===== src/rtl/input_page_loader.sv =====
// ---------------------------------------------------------------------------
// input_page_loader
//
// Upstream feeder for ProcessA's paged input memory. Words arriving on a
// valid/ready stream are written into the current page of a paged BRAM. Each
// event (terminated by s_last) closes its page: the entry count and bx tag
// are queued, and the page is handed to ProcessA through a start/done
// handshake. When ProcessA reports done, the page is retired.
//
// Optional feature: define LOADER_DROP_COUNT_EN to add the drop_cnt output,
// a saturating count of words dropped because their page was full.
//
// Ports
//   clk       clock
//   reset     asynchronous, active-low reset
//   s_valid   input word valid
//   s_ready   loader can accept a word (occupied pages < PAGES)
//   s_data    input word
//   s_last    last word of the event
//   s_bx      bx tag of the event, sampled with s_last
//   mem_ena   BRAM port-A enable
//   mem_wea   BRAM port-A write enable
//   mem_addr  BRAM write address within the page
//   mem_page  BRAM write page
//   mem_din   BRAM write data
//   start     ap_start to ProcessA (level)
//   done_in   ap_done from ProcessA
//   nent_out  entry count of the page being processed
//   page_rd   page ProcessA reads
//   bx_out    bx tag of the page being processed
//   overflow  sticky flag: a word was dropped because its page was full
//   drop_cnt  saturating dropped-word count (LOADER_DROP_COUNT_EN only)
// ---------------------------------------------------------------------------
module input_page_loader #(
    parameter int DATA_W = 32,
    parameter int ADDR_W = 4,
    parameter int PAGE_W = 2,
    parameter int NENT_W = 6,
    parameter int BX_W   = 2
) (
    input  logic              clk,
    input  logic              reset,
    input  logic              s_valid,
    output logic              s_ready,
    input  logic [DATA_W-1:0] s_data,
    input  logic              s_last,
    input  logic [BX_W-1:0]   s_bx,
    output logic              mem_ena,
    output logic              mem_wea,
    output logic [ADDR_W-1:0] mem_addr,
    output logic [PAGE_W-1:0] mem_page,
    output logic [DATA_W-1:0] mem_din,
    output logic              start,
    input  logic              done_in,
    output logic [NENT_W-1:0] nent_out,
    output logic [PAGE_W-1:0] page_rd,
    output logic [BX_W-1:0]   bx_out,
    output logic              overflow
`ifdef LOADER_DROP_COUNT_EN
    ,
    output logic [7:0]        drop_cnt
`endif
);

    localparam int DEPTH = 1 << ADDR_W;
    localparam int PAGES = 1 << PAGE_W;
    localparam logic [NENT_W-1:0] DEPTH_N = NENT_W'(DEPTH);
    localparam logic [PAGE_W:0]   PAGES_O = (PAGE_W + 1)'(PAGES);

    typedef enum logic {IDLE, RUN} state_t;

    state_t state, stateNext;

    logic [PAGE_W-1:0] wrPtr, rdPtr, rdPtrNext;
    logic [PAGE_W:0]   occ, occNext;
    logic [NENT_W-1:0] cnt, finalCnt;

    logic [NENT_W-1:0] nentQ [PAGES];
    logic [BX_W-1:0]   bxQ   [PAGES];

    logic accept, store, drop, close, retire;

    logic              loadOut;
    logic [PAGE_W-1:0] loadPage;
    logic [NENT_W-1:0] loadNent;
    logic [BX_W-1:0]   loadBx;

    // Stall only when every page is waiting for ProcessA.
    assign s_ready   = (occ < PAGES_O);
    assign accept    = s_valid & s_ready;
    // cnt never exceeds DEPTH, so a word is either stored or dropped.
    assign store     = accept & (cnt < DEPTH_N);
    assign drop      = accept & (cnt == DEPTH_N);
    assign close     = accept & s_last;
    assign finalCnt  = store ? cnt + NENT_W'(1) : cnt;
    assign retire    = (state == RUN) & done_in;
    assign rdPtrNext = rdPtr + PAGE_W'(1);

    // A close and a retire on the same edge cancel out.
    always_comb begin
        occNext = occ;
        if (close && !retire) begin
            occNext = occ + (PAGE_W + 1)'(1);
        end else if (!close && retire) begin
            occNext = occ - (PAGE_W + 1)'(1);
        end
    end

    // ---- write path and page bookkeeping ----
    always_ff @(posedge clk or negedge reset) begin
        if (!reset) begin
            wrPtr    <= '0;
            rdPtr    <= '0;
            occ      <= '0;
            cnt      <= '0;
            mem_ena  <= 1'b0;
            mem_wea  <= 1'b0;
            mem_addr <= '0;
            mem_page <= '0;
            mem_din  <= '0;
            overflow <= 1'b0;
        end else begin
            mem_ena <= store;
            mem_wea <= store;
            if (store) begin
                mem_addr <= cnt[ADDR_W-1:0];
                mem_page <= wrPtr;
                mem_din  <= s_data;
            end
            if (drop) begin
                overflow <= 1'b1;
            end
            if (close) begin
                wrPtr <= wrPtr + PAGE_W'(1);
                cnt   <= '0;
            end else if (store) begin
                cnt <= cnt + NENT_W'(1);
            end
            occ <= occNext;
            if (retire) begin
                rdPtr <= rdPtrNext;
            end
        end
    end

    // Per-page descriptors; contents are only read for occupied pages.
    always_ff @(posedge clk) begin
        if (close) begin
            nentQ[wrPtr] <= finalCnt;
            bxQ[wrPtr]   <= s_bx;
        end
    end

    // ---- FSM: state register ----
    always_ff @(posedge clk or negedge reset) begin
        if (!reset) begin
            state <= IDLE;
        end else begin
            state <= stateNext;
        end
    end

    // ---- FSM: next state ----
    always_comb begin
        stateNext = state;
        case (state)
            IDLE: if (occ != '0) stateNext = RUN;
            RUN:  if (done_in && (occNext == '0)) stateNext = IDLE;
            default: stateNext = IDLE;
        endcase
    end

    // ---- FSM: outputs ----
    always_comb begin
        loadOut  = 1'b0;
        loadPage = rdPtr;
        case (state)
            IDLE: begin
                if (occ != '0) begin
                    loadOut  = 1'b1;
                    loadPage = rdPtr;
                end
            end
            RUN: begin
                if (done_in && (occNext != '0)) begin
                    loadOut  = 1'b1;
                    loadPage = rdPtrNext;
                end
            end
            default: loadOut = 1'b0;
        endcase
    end

    // The next page to present may be closing on this very edge (close and
    // done with one page occupied); its descriptor is not yet in the queue,
    // so take it straight from the close path.
    always_comb begin
        if (close && (wrPtr == loadPage)) begin
            loadNent = finalCnt;
            loadBx   = s_bx;
        end else begin
            loadNent = nentQ[loadPage];
            loadBx   = bxQ[loadPage];
        end
    end

    assign start = (state == RUN);

    always_ff @(posedge clk or negedge reset) begin
        if (!reset) begin
            nent_out <= '0;
            page_rd  <= '0;
            bx_out   <= '0;
        end else if (loadOut) begin
            nent_out <= loadNent;
            page_rd  <= loadPage;
            bx_out   <= loadBx;
        end
    end

`ifdef LOADER_DROP_COUNT_EN
    always_ff @(posedge clk or negedge reset) begin
        if (!reset) begin
            drop_cnt <= 8'd0;
        end else if (drop && (drop_cnt != 8'hFF)) begin
            drop_cnt <= drop_cnt + 8'd1;
        end
    end
`endif

endmodule


===== config.mk =====
export PLATFORM = ihp-sg13g2
export DESIGN_NAME = input_page_loader
export DESIGN_NICKNAME = d
export VERILOG_FILES = /design/src/rtl/input_page_loader.sv
export SDC_FILE = /design/constraint.sdc
export NUM_CORES = 1
export LEC_CHECK = 0
export BUFFER_PORTS_ARGS = -buffer_cell sg13g2_buf_2
export CORE_MARGIN = 24
export CORE_UTILIZATION = 45
export CTS_BUF_LIST = sg13g2_buf_4 sg13g2_buf_8 sg13g2_buf_16
export DETAILED_ROUTE_END_ITERATION = 16
export PLACE_DENSITY = 0.69
export SLEW_MARGIN = 20
export SYNTH_ARGS = -nofsm -noshare
export SYNTH_HDL_FRONTEND = slang
export SYNTH_SLANG_ARGS = --single-unit

===== constraint.sdc =====
create_clock -name clk -period 1.8 [get_ports clk]
set_clock_uncertainty 0.1 [all_clocks]
set_input_delay 0.27 -clock clk [delete_from_list [all_inputs] [get_ports clk]]
set_output_delay 0.27 -clock clk [all_outputs]
set_load 0.05 [all_outputs]

# After elaboration in Yosys (flattened, before gate mapping)
# Memory sizes are Yosys's and may differ from the RTL's. A register that Yosys moved wholly into a read port is not among the register bits.
# Index checks and enable logic that the tools add are counted.
# totals
register_bits	56
latch_bits	0
ram_bits	32
rom_bits	0
inputBits	39
output_inout_bits	53
mem_count	2
# mem_list
memory	depth	word_bits	read_ports	rd_ports_with_merged_regs	wr	line_no	text
nentQ	4	6	1	1	1	78	logic [NENT_W-1:0] nentQ [PAGES];
bxQ	4	2	1	1	1	79	logic [BX_W-1:0] bxQ [PAGES];
# op_classes
add_sub_neg	5
n_mul	0
div_mod_pow	0
magnitude_cmp	2
n_eq_ne	1
n_shift	0
n_mux	13
bitwise	6
n_reduce_logical	11
# ops
op	n
two-way mux 6 bit	2
adder 6 x 1 -> 6 bit (second input constant)	1
== test 6 x 5 -> 1 bit (second input constant)	1
< comparator 6 x 5 -> 1 bit (second input constant)	1
two-way mux 3 bit	2
nonzero test 3 bit	2
AND 1 bit	5
two-way mux 1 bit	5
adder 2 x 1 -> 2 bit (second input constant)	2
logical AND 1 bit	4
zero test 1 bit	4
case mux 1 bit (2 select lines)	2
case mux 2 bit (2 select lines)	1
adder 3 x 1 -> 3 bit (second input constant)	1
zero test 3 bit	1
< comparator 3 bit (second input constant)	1
subtractor 3 x 1 -> 3 bit (second input constant)	1
two-way mux 2 bit	1
inverter 1 bit	1

# Longest topological paths before layout
# Gate-level depths: netlist of run 1.
# logic_depth
word_depth	11
depth_mapped	9
mapped_depth_nobuf	7

# Least setup slack after synthesis of run 1
# No wires, ideal clock.
# synth_path
path_type	reg2reg
from	register state, in the netlist start
to	register nent_out[5], read port of nentQ
setup_time_ps	123
t_arrival_ps	1250
required_ps	1577
setup_slack_ps	327
path_stages_with_launch	9
n_path_buf	1
path_cell_list	dfrbpq_1 -> nand2_1 -> o21ai_1 -> o21ai_1 -> nor4_1 -> o21ai_1 -> buf_4 -> mux2_1 -> mux2_1
# synth_via
elab_chain_cells	8
elab_cells_between_ends	13
# synth_rtl
element	line_no	text
start, declared	72	state_t state, stateNext;
start signal, assigned	159	state <= stateNext;
AND 1 bit	96	assign retire = (state == RUN) & done_in;
logical AND 1 bit / zero test 1 bit (equally long branches)	104, 102	
two-way mux 3 bit / logical AND 1 bit (equally long branches)	104, 102	
two-way mux 3 bit	102	if (close && !retire) begin
nonzero test 3 bit	185	if (done_in && (occNext != '0)) begin
logical AND 1 bit	185	
two-way mux 2 bit / two-way mux 1 bit (equally long branches)	185	
case mux 2 bit (2 select lines) / case mux 1 bit (2 select lines) (equally long branches)	177	case (state)
end, declared	55	output logic [NENT_W-1:0] nent_out,
# Several ways; a longest one is shown, not always the timed one.
# A chain may end at the register's enable or synchronous reset.

# Worst setup path in the final report of run 1
# layout_path
from	register occ[2]
to	register mem_din[21]
# layout_via
elab_chain_cells	3
# layout_rtl
element	line_no	text
start, declared	75	logic [PAGE_W:0] occ, occNext;
start signal, assigned	139	occ <= occNext;
< comparator 3 bit	89	assign s_ready = (occ < PAGES_O);
AND 1 bit	90	assign accept = s_valid & s_ready;
AND 1 bit	92	assign store = accept & (cnt < DEPTH_N);
end signal, assigned	128	mem_din <= s_data;
end, declared	52	output logic [DATA_W-1:0] mem_din,
# No other way between the ends.

==> impl_metrics.env, run 1 <==
export IMPL_status="finished, violations left"
export IMPL_violations="max-fanout violations"
export IMPL_avgSynthCellArea_um2=23.5
export IMPL_fin_cells=533
export IMPL_seq_power_share=0.467
export IMPL_maxSlewViolCount=0
export IMPL_synth_top_area_share=0.588
export IMPL_h_tree_depth=4
export IMPL_start_util=0.468
export IMPL_clock_power_share=0.201
export IMPL_worstPathRequired_ns=2.05
export IMPL_finalHoldViolations=0
export IMPL_regToRegStartpoint="occ[2]"
export IMPL_dpl_cell_area_mm2=0.00917
export IMPL_clk_pin_slew_worst_paths_ns=0.04
export IMPL_grt_max_degree=17
export IMPL_dieArea_mm2=0.0329
export IMPL_core_area_mm2=0.0171
export IMPL_ant_nets=0
export IMPL_peakVddDrop_v=0.00794
export IMPL_finalSetupViolCount=0
export IMPL_num_rows=34
export IMPL_drt_wl_total_mm=15.7
export IMPL_post_place_cells=481
export IMPL_cts_sinks=96
export IMPL_synth_area_leaders="dfrbpq_1 59%, mux2_1 15%, mux4_1 7.6%, a21oi_1 3.2%, nor2_1 2.8%"
export IMPL_grt_antenna_before_repair=0
export IMPL_final_cell_mix="96 x dfrbpq_1, 95 x buf_2, 64 x mux2_1"
export IMPL_dpl_hpwl_mm=11.4
export IMPL_worstSetupStartpoint="occ[2]"
export IMPL_grtUsageTotal=0.0651
export IMPL_place_ws_ns=0.0606
export IMPL_rsz0062_at_grt="false"
export IMPL_power_leakage_nw=505
export IMPL_clkLatencyLatePin_ns=0.46
export IMPL_drv_fanout=1
export IMPL_syn_cell_area_mm2=0.00800
export IMPL_cp_cell_sequence="nor2b_2 -> nor2b_2 -> nor2b_1 -> buf_1 -> buf_1 -> mux2_1"
export IMPL_final_util=0.614
export IMPL_postSynthCellCount=340
export IMPL_final_nets=574
export IMPL_drtIter0Drc=186
export IMPL_fin_crit_sh=0.891
export IMPL_ys_ff_latch=96
export IMPL_hp_class="input port to flip-flop"
export IMPL_crit_fanout=8
export IMPL_crit_family="simple AND/OR/NAND/NOR gates"
export IMPL_power_density_mw_per_mm2=939
export IMPL_drt_first_pass_iters=4
export IMPL_max_freq_ghz=0.624
export IMPL_crit_path_start_kind="flip-flop"
export IMPL_cts_tree="built"
export IMPL_die_h_um=181
export IMPL_crit_buf_inv=2
export IMPL_finalInstanceArea_mm2=0.0105
export IMPL_clockBufferDepth=2
export IMPL_avgRoutedWirePerCell_um=29.4
export IMPL_cpPeakStageDelay_ns=0.26
export IMPL_via_per_inst=5.85
export IMPL_n_antenna_cell=0
export IMPL_total_power_mw=9.84
export IMPL_layout_min_cycle_time_ns=1.60
export IMPL_switchingPower_mw=2.81
export IMPL_relSlewSlack=0.868
export IMPL_cap_viol_max_count=0
export IMPL_cp_end_kind="flip-flop"
export IMPL_final_common_cell="dfrbpq_1"
export IMPL_area_growth_pct=31.1
export IMPL_cts_root_buf="buf_4"
export IMPL_min_from="s_last"
export IMPL_tns_ns=0
export IMPL_gr_total_overflow=0
export IMPL_drc=0
export IMPL_grt_pass1_wl_mm=24.4
export IMPL_yosys_warnings=1
export IMPL_drive_above_1_share=0.218
export IMPL_io_pin_count=92
export IMPL_criticalPathCategory="flip-flop to flip-flop"
export IMPL_slowest_stage="nor2b_1"
export IMPL_yosysTopAreaCell="dfrbpq_1"
export IMPL_p_comb_frac=0.333
export IMPL_ys_types=28
export IMPL_yosysSeqAreaShare=0.588
export IMPL_die_w_um=181
export IMPL_numPortBuffers=91
export IMPL_cts_resized=0
export IMPL_n_tap_cell=0
export IMPL_worst_slew_pin_slew_ns=0.330
export IMPL_dr_total_vias=3116
export IMPL_cts_made_buffers=17
export IMPL_internal_power_mw=7.03
export IMPL_hold_slack_ns=0.0526
export IMPL_switching_share=0.286
export IMPL_gp_congestion=0.592
export IMPL_fin_ws_ns=0.197
export IMPL_grt_pass1_vias=3348
export IMPL_cp_arrival_ns=1.85
-- per-layer routing --
layer / vias up / GRT usage / wire [um]
Metal5: - / 0 / 0
Metal4: 0 / 0 / 165
Metal2: 1435 / 0.165 / 8270
Metal1: 1654 / - / -
Metal3: 27 / 0.103 / 7240
-- power groups by stage --
stage / combinational [mW] / sequential (mW) / clock [mW]
final: 3.28 / 4.59 / 1.97
after CTS: 3.29 / 4.58 / 2.00
after global routing: 3.51 / 4.68 / 2.09
after global placement: 3.19 / 4.57 / 0
after detailed placement: 3.22 / 4.61 / 0
after floorplan: 1.68 / 5.30 / 0
-- what timing repair did --
action,4_1_cts,5_1_grt
endpoints found under the setup margin,0,0
endpoints found under the hold margin,41,0
setup buffers,0,0
hold buffers,35,0
-- sequential cells by signal (all words and copies together), names as in the netlist --
| signal | cells |
|---|---|
| bxQ | 8 |
| mem_page | 2 |
| wrPtr | 2 |
| cnt | 6 |
| nent_out | 6 |
| rdPtr | 2 |
| overflow | 1 |
| page_rd | 2 |
| nentQ | 24 |
| bx_out | 2 |
| mem_din | 32 |
| mem_addr | 4 |
| occ | 3 |
| mem_wea | 1 |
| start | 1 |
-- cells in the mapped netlist (all sizes together) --
library cell  count
nor2b             8
buf              25
a22oi             1
or2               2
nor2             31
xor2              4
nor4              2
nand3b            1
nand2            12
nand3             5
a21oi            28
a21o              1
mux2             64
and2              5
nand2b            1
nor3              2
mux4             16
tiehi             1
inv               3
and4              1
nand4             3
o21ai            13
xnor2            11
dfrbpq           96
and3              4
-- final cells by class --
| cell class | instances | area, um^2 |
|---|---|---|
| Tie cell | 32 | 232 |
| Fill cell | 785 | 6600 |
| Clock buffer | 17 | 740 |
| Inverter | 3 | 16.3 |
| Multi-Input combinational cell | 215 | 3040 |
| Sequential cell | 96 | 4700 |
| Timing Repair Buffer | 170 | 1750 |
-- worst reg2reg max path, stage by stage (launching register included) --
cell and delay (ns):
dfrbpq_1 0.22, nor2b_2 0.08, nor2b_2 0.16, nor2b_1 0.26, buf_1 0.21, buf_1 0.23, mux2_1 0.21
-- cell families (layout without fill, tap and decap cells) --
kind of cell           count (synthesis)  count (layout)  share of synthesized area
flip-flops                            96              96                      0.588
multiplexers                          80              80                      0.221
AND/OR/NAND/NOR                       77              77                     0.0826
AO/OA/AOI/OAI                         43              43                     0.0495
buffers and inverters                 28             190                     0.0302
XOR/XNOR                              15              15                     0.0272
other                                  1              32                   0.000908
-- worst paths after layout --
kind | end | slack, ns | cells after the start
max | mem_din[21] | 0.20 | 6
min | occ[0] | 0.05 | 3
max reg2reg | mem_din[21] | 0.20 | 6
min reg2reg | nent_out[1] | 0.19 | 2
max in group asynchronous | nent_out[5] | 1.21 | 3
min in group asynchronous | mem_din[24] | 0.10 | 2
Note: power is estimated with default switching activity, not from simulation.
==> run 2, diff against run 1 <==
Settings changed: CORE_ASPECT_RATIO set to 2, MAX_ROUTING_LAYER set to Metal4.
==> run 2 against run 1 <==
- combinational power down 2%
- register-to-register slack better by 0.04 ns
- sequential share of layout area up 2.4 points
- first-iteration DRC count up 7.0%
- the run still ends with max-fanout violations unresolved
==> impl_metrics.env, run 2 (synthesis gave the netlist of run 1 again) <==
export IMPL_core_area_mm2=0.0174
export IMPL_peakVddDrop_v=0.0148
export IMPL_drv_fanout=1
export IMPL_cts_resized=0
export IMPL_worst_slew_pin_slew_ns=0.312
export IMPL_drc=0
export IMPL_cp_end_kind="flip-flop"
export IMPL_drive_above_1_share=0.238
export IMPL_io_pin_count=92
export IMPL_dr_total_vias=3036
export IMPL_avgRoutedWirePerCell_um=30.1
export IMPL_status="finished, violations left"
export IMPL_worstPathRequired_ns=1.86
export IMPL_rsz0062_at_grt="false"
export IMPL_n_antenna_cell=0
export IMPL_routed_top_layer="Metal4"
export IMPL_start_util=0.459
export IMPL_largest_register="mem_din"
export IMPL_tns_ns=0
export IMPL_h_tree_depth=4
export IMPL_final_cell_mix="98 x buf_2, 96 x dfrbpq_1, 64 x mux2_1"
export IMPL_cts_tree="built"
export IMPL_cts_made_buffers=17
export IMPL_gp_congestion=0.706
export IMPL_final_nets=541
export IMPL_relSlewSlack=0.875
export IMPL_cts_sinks=96
export IMPL_dpl_hpwl_mm=12.0
export IMPL_finalSetupViolCount=0
export IMPL_largest_reg_flops=32
export IMPL_grt_pass1_vias=3154
export IMPL_multiInputGateArea_mm2=0.00304
export IMPL_crit_fanout=8
export IMPL_ctsHoldBuffers=0
export IMPL_slowest_stage="dfrbpq_1"
export IMPL_numPortBuffers=91
export IMPL_wl_metal4_um=232
export IMPL_fillers=883
export IMPL_dieArea_mm2=0.0336
export IMPL_grtUsageTotal=0.0870
export IMPL_cts_setup_buffers=0
export IMPL_dpl_cell_area_mm2=0.00919
export IMPL_hp_class="input port to flip-flop"
export IMPL_cap_viol_max_count=0
export IMPL_path_common_cell="o21ai_1"
export IMPL_final_common_cell="buf_2"
export IMPL_die_w_um=142
export IMPL_cp_arrival_ns=1.62
export IMPL_crit_family="flip-flops"
export IMPL_layout_min_cycle_time_ns=1.57
export IMPL_top_regs="mem_din (32), nentQ (24), bxQ (8)"
export IMPL_cp_cell_sequence="xnor2_1 -> and3_1 -> nor4_1 -> o21ai_1 -> buf_2 -> mux2_1 -> o21ai_1"
export IMPL_clkLatencyLatePin_ns=0.29
export IMPL_finalInstanceArea_mm2=0.00994
export IMPL_num_rows=49
export IMPL_crit_buf_inv=1
export IMPL_ant_nets=0
export IMPL_drt_first_pass_iters=4
export IMPL_clk_pin_slew_worst_paths_ns=0.03
export IMPL_maxSlewViolCount=0
export IMPL_wl_metal3_mm=6.43
export IMPL_n_tap_cell=0
export IMPL_via_per_inst=6.07
export IMPL_seq_area_mm2=0.00470
export IMPL_crit_path_start_kind="flip-flop"
export IMPL_die_h_um=237
export IMPL_gr_total_overflow=0
export IMPL_power_leakage_nw=542
export IMPL_total_power_mw=9.76
export IMPL_wirelength_metal2_mm=8.39
export IMPL_grt_antenna_before_repair=0
export IMPL_drtIter0Drc=199
export IMPL_criticalPathCategory="flip-flop to flip-flop"
export IMPL_max_freq_ghz=0.639
export IMPL_cts_root_buf="buf_8"
export IMPL_area_growth_pct=24.3
export IMPL_grt_max_degree=17
export IMPL_cpPeakStageDelay_ns=0.30
export IMPL_grt_pass1_wl_mm=23.0
export IMPL_clockBufferDepth=2
export IMPL_finalHoldViolations=0
export IMPL_power_density_mw_per_mm2=982
export IMPL_violations="max-fanout violations"
export IMPL_drt_wl_total_mm=15.1
export IMPL_fin_crit_sh=0.870
## run 2: changes by cell type in the layout (fill, tap and decap cells not counted)
cell,previous run,this run
buf_8,1,2
dlygate4sd3_1,35,0
buf_2,95,98
buf_1,38,37
buf_4,2,1
## run 2: area by class of cell
type	instances	share of cell area
Clock buffer	17	0.0754
Sequential cell	96	0.473
Multi-Input combinational cell	215	0.306
Timing Repair Buffer	137	0.120
Inverter	3	0.00164
Tie cell	32	0.0234
## run 2: final timing paths
check,start,end,slack [ns],depth (start not counted)
worst max register to register,occ[0],nent_out[2],0.23,7
min in group asynchronous,reset,cnt[1],0.10,1
worst min-delay path,s_data[4],mem_din[4],0.07,2
max in group asynchronous,reset,mem_din[5],0.97,3
worst min register to register,page_rd[1],page_rd[1],0.18,2
worst max-delay path,occ[0],nent_out[2],0.23,7
## run 2: where the power goes
part           internal [mW]  total [mW]  switching [mW]
Combinational           1.48        3.21            1.73
Sequential              4.17        4.61           0.444
Clock                   1.33        1.94           0.613
Total                   6.97        9.76            2.79
## run 2: metrics by stage
step / util / hold slack [ns] / setup slack, ns / instances
2_1_floorplan: - / 0.184 / 0.327 / 371
3_3_place_gp: 0.527 / 0.174 / 0.160 / 483
3_5_place_dp: 0.527 / 0.177 / 0.144 / 483
4_1_cts: 0.570 / 0.0520 / 0.238 / 500
5_1_grt: 0.570 / 0.0430 / 0.117 / 500
6_report: 0.570 / 0.0687 / 0.234 / 500
## run 2: worst register-to-register path, stage delays in order, from the launching register on
cell and delay (ns):
dfrbpq_1 0.30, xnor2_1 0.23, and3_1 0.17, nor4_1 0.05, o21ai_1 0.10, buf_2 0.18
mux2_1 0.20, o21ai_1 0.10
## run 2: layer usage
metal | vias up | global-route usage
Metal1 | 1587 | -
Metal2 | 1394 | 0.170
Metal3 | 55 | 0.0903
Metal4 | 0 | 0
Metal5 | - | -
==> run 3, diff against run 2 <==
Settings changed: CORE_UTILIZATION 45 to 55, PLACE_DENSITY 0.69 to 0.82, SKIP_CTS_REPAIR_TIMING set to 1.
==> run 3 against run 2 <==
- the run still ends with max-fanout violations unresolved
- register-to-register slack got worse by 0.08 ns
- first-iteration DRC count shrank 17%
- critical path depth is 1 lower
- cell count shrank 1.4%
- worst hold slack lost 0.0066 ns
- routed wire length barely moved
- non-clock buffer count fell by 7
- via count is 2.0% lower
- clock power about the same
- total power is 0.21% lower
- critical path type unchanged
- critical endpoint is now mem_din[10]
- largest cell class unchanged
- largest power group unchanged
==> impl_metrics.env, run 3 (synthesis gave the netlist of run 1 again) <==
export IMPL_clkLatencyLatePin_ns=0.29
export IMPL_crit_path_start_kind="flip-flop"
export IMPL_via_per_inst=6.03
export IMPL_fin_cells=493
export IMPL_final_cell_mix="101 x buf_2, 96 x dfrbpq_1, 64 x mux2_1"
export IMPL_layout_min_cycle_time_ns=1.64
export IMPL_finalHoldViolations=0
export IMPL_gr_total_overflow=0
export IMPL_n_tap_cell=0
export IMPL_cap_viol_max_count=0
export IMPL_cts_sinks=96
export IMPL_die_h_um=219
export IMPL_fillers=608
export IMPL_largest_register="mem_din"
export IMPL_cp_arrival_ns=1.71
export IMPL_max_freq_ghz=0.609
export IMPL_top_regs="mem_din (32), nentQ (24), bxQ (8)"
export IMPL_worst_slew_pin_slew_ns=0.375
export IMPL_start_util=0.566
export IMPL_avgRoutedWirePerCell_um=30.5
export IMPL_io_pin_count=92
export IMPL_n_antenna_cell=0
export IMPL_numPortBuffers=91
export IMPL_die_w_um=133
export IMPL_relSlewSlack=0.850
export IMPL_cts_made_buffers=17
export IMPL_criticalPathCategory="flip-flop to flip-flop"
export IMPL_cts_root_buf="buf_8"
export IMPL_largest_reg_flops=32
export IMPL_dpl_hpwl_mm=11.8
export IMPL_post_place_cells=476
export IMPL_clk_pin_slew_worst_paths_ns=0.03
export IMPL_area_growth_pct=23.6
export IMPL_drc=0
export IMPL_violations="max-fanout violations"
export IMPL_power_leakage_nw=343
export IMPL_power_density_mw_per_mm2=986
export IMPL_ant_nets=0
export IMPL_gp_congestion=0.755
export IMPL_grt_max_degree=17
export IMPL_fin_crit_sh=0.913
export IMPL_h_tree_depth=4
export IMPL_status="finished, violations left"
export IMPL_grtUsageTotal=0.0998
export IMPL_core_area_mm2=0.0141
export IMPL_hp_class="input port to flip-flop"
export IMPL_rsz0062_at_grt="false"
export IMPL_cts_tree="built"
export IMPL_worstPathRequired_ns=1.87
export IMPL_maxSlewViolCount=0
export IMPL_crit_fanout=8
export IMPL_cp_end_kind="flip-flop"
export IMPL_peakVddDrop_v=0.00611
export IMPL_finalSetupViolCount=0
export IMPL_num_rows=44
export IMPL_grt_pass1_wl_mm=22.8
export IMPL_drt_first_pass_iters=4
export IMPL_tns_ns=0
export IMPL_clockBufferDepth=2
export IMPL_final_common_cell="buf_2"
export IMPL_grt_pass1_vias=3136
export IMPL_drtIter0Drc=166
export IMPL_grt_antenna_before_repair=0
export IMPL_dieArea_mm2=0.0291
export IMPL_final_nets=534
export IMPL_drv_fanout=1
export IMPL_dr_total_vias=2975
export IMPL_drive_above_1_share=0.245
export IMPL_drt_wl_total_mm=15.1
==> run 3: changes by cell type in the layout (fill, tap and decap cells not counted), sizes merged <==
cell / previous run / this run
buf: 154 / 147
==> run 3: metrics by stage <==
stage	power (mW)	hold slack (ns)	utilization	setup WS [ns]	instance area [um^2]
after floorplan	6.97	0.184	-	0.327	8220
after global routing	10.1	0.0384	0.699	0.0387	9880
after CTS	9.80	0.0418	0.699	0.169	9880
after detailed placement	7.83	0.180	0.646	0.0512	9130
final	9.74	0.0621	0.699	0.157	9880
after global placement	7.72	0.171	0.646	0.107	9130
==> run 3: area by class of cell <==
class                      count  area (um^2)  share of cell area
clock buffer                  17          749              0.0758
inverter                       3         16.3             0.00165
multi-input combinational    215         3040               0.308
sequential                    96         4700               0.476
tie                           32          232              0.0235
timing repair buffer         130         1130               0.115
==> run 3: layer usage <==
| layer | track usage | vias up | wire length, um |
|---|---|---|---|
| Metal5 | - | - | 0 |
| Metal4 | 0.00188 | 0 | 453 |
| Metal3 | 0.102 | 63 | 6110 |
| Metal2 | 0.195 | 1338 | 8490 |
| Metal1 | - | 1574 | - |
==> run 3: power breakdown <==
part	internal [mW]	switching (mW)
Clock	1.33	0.595
Combinational	1.46	1.76
Sequential	4.17	0.432
Total	6.95	2.79
==> run 3: critical path, cell delays in order, from the launching register on <==
cell      delay (ns)
dfrbpq_1        0.22
nor2b_2         0.09
nor2b_2         0.16
nor2b_1         0.30
buf_1           0.25
buf_2           0.20
mux2_1          0.20
==> run 3: final timing paths <==
path	from	endpoint	slack, ns	depth (start not counted)
worst max-delay path	occ[2]	mem_din[10]	0.16	6
worst min-delay path	s_data[2]	mem_din[2]	0.06	2
worst max register to register	occ[2]	mem_din[10]	0.16	6
worst min register to register	nent_out[1]	nent_out[1]	0.19	2
max in group asynchronous	reset	nent_out[3]	1.02	3
min in group asynchronous	reset	wrPtr[1]	0.12	1
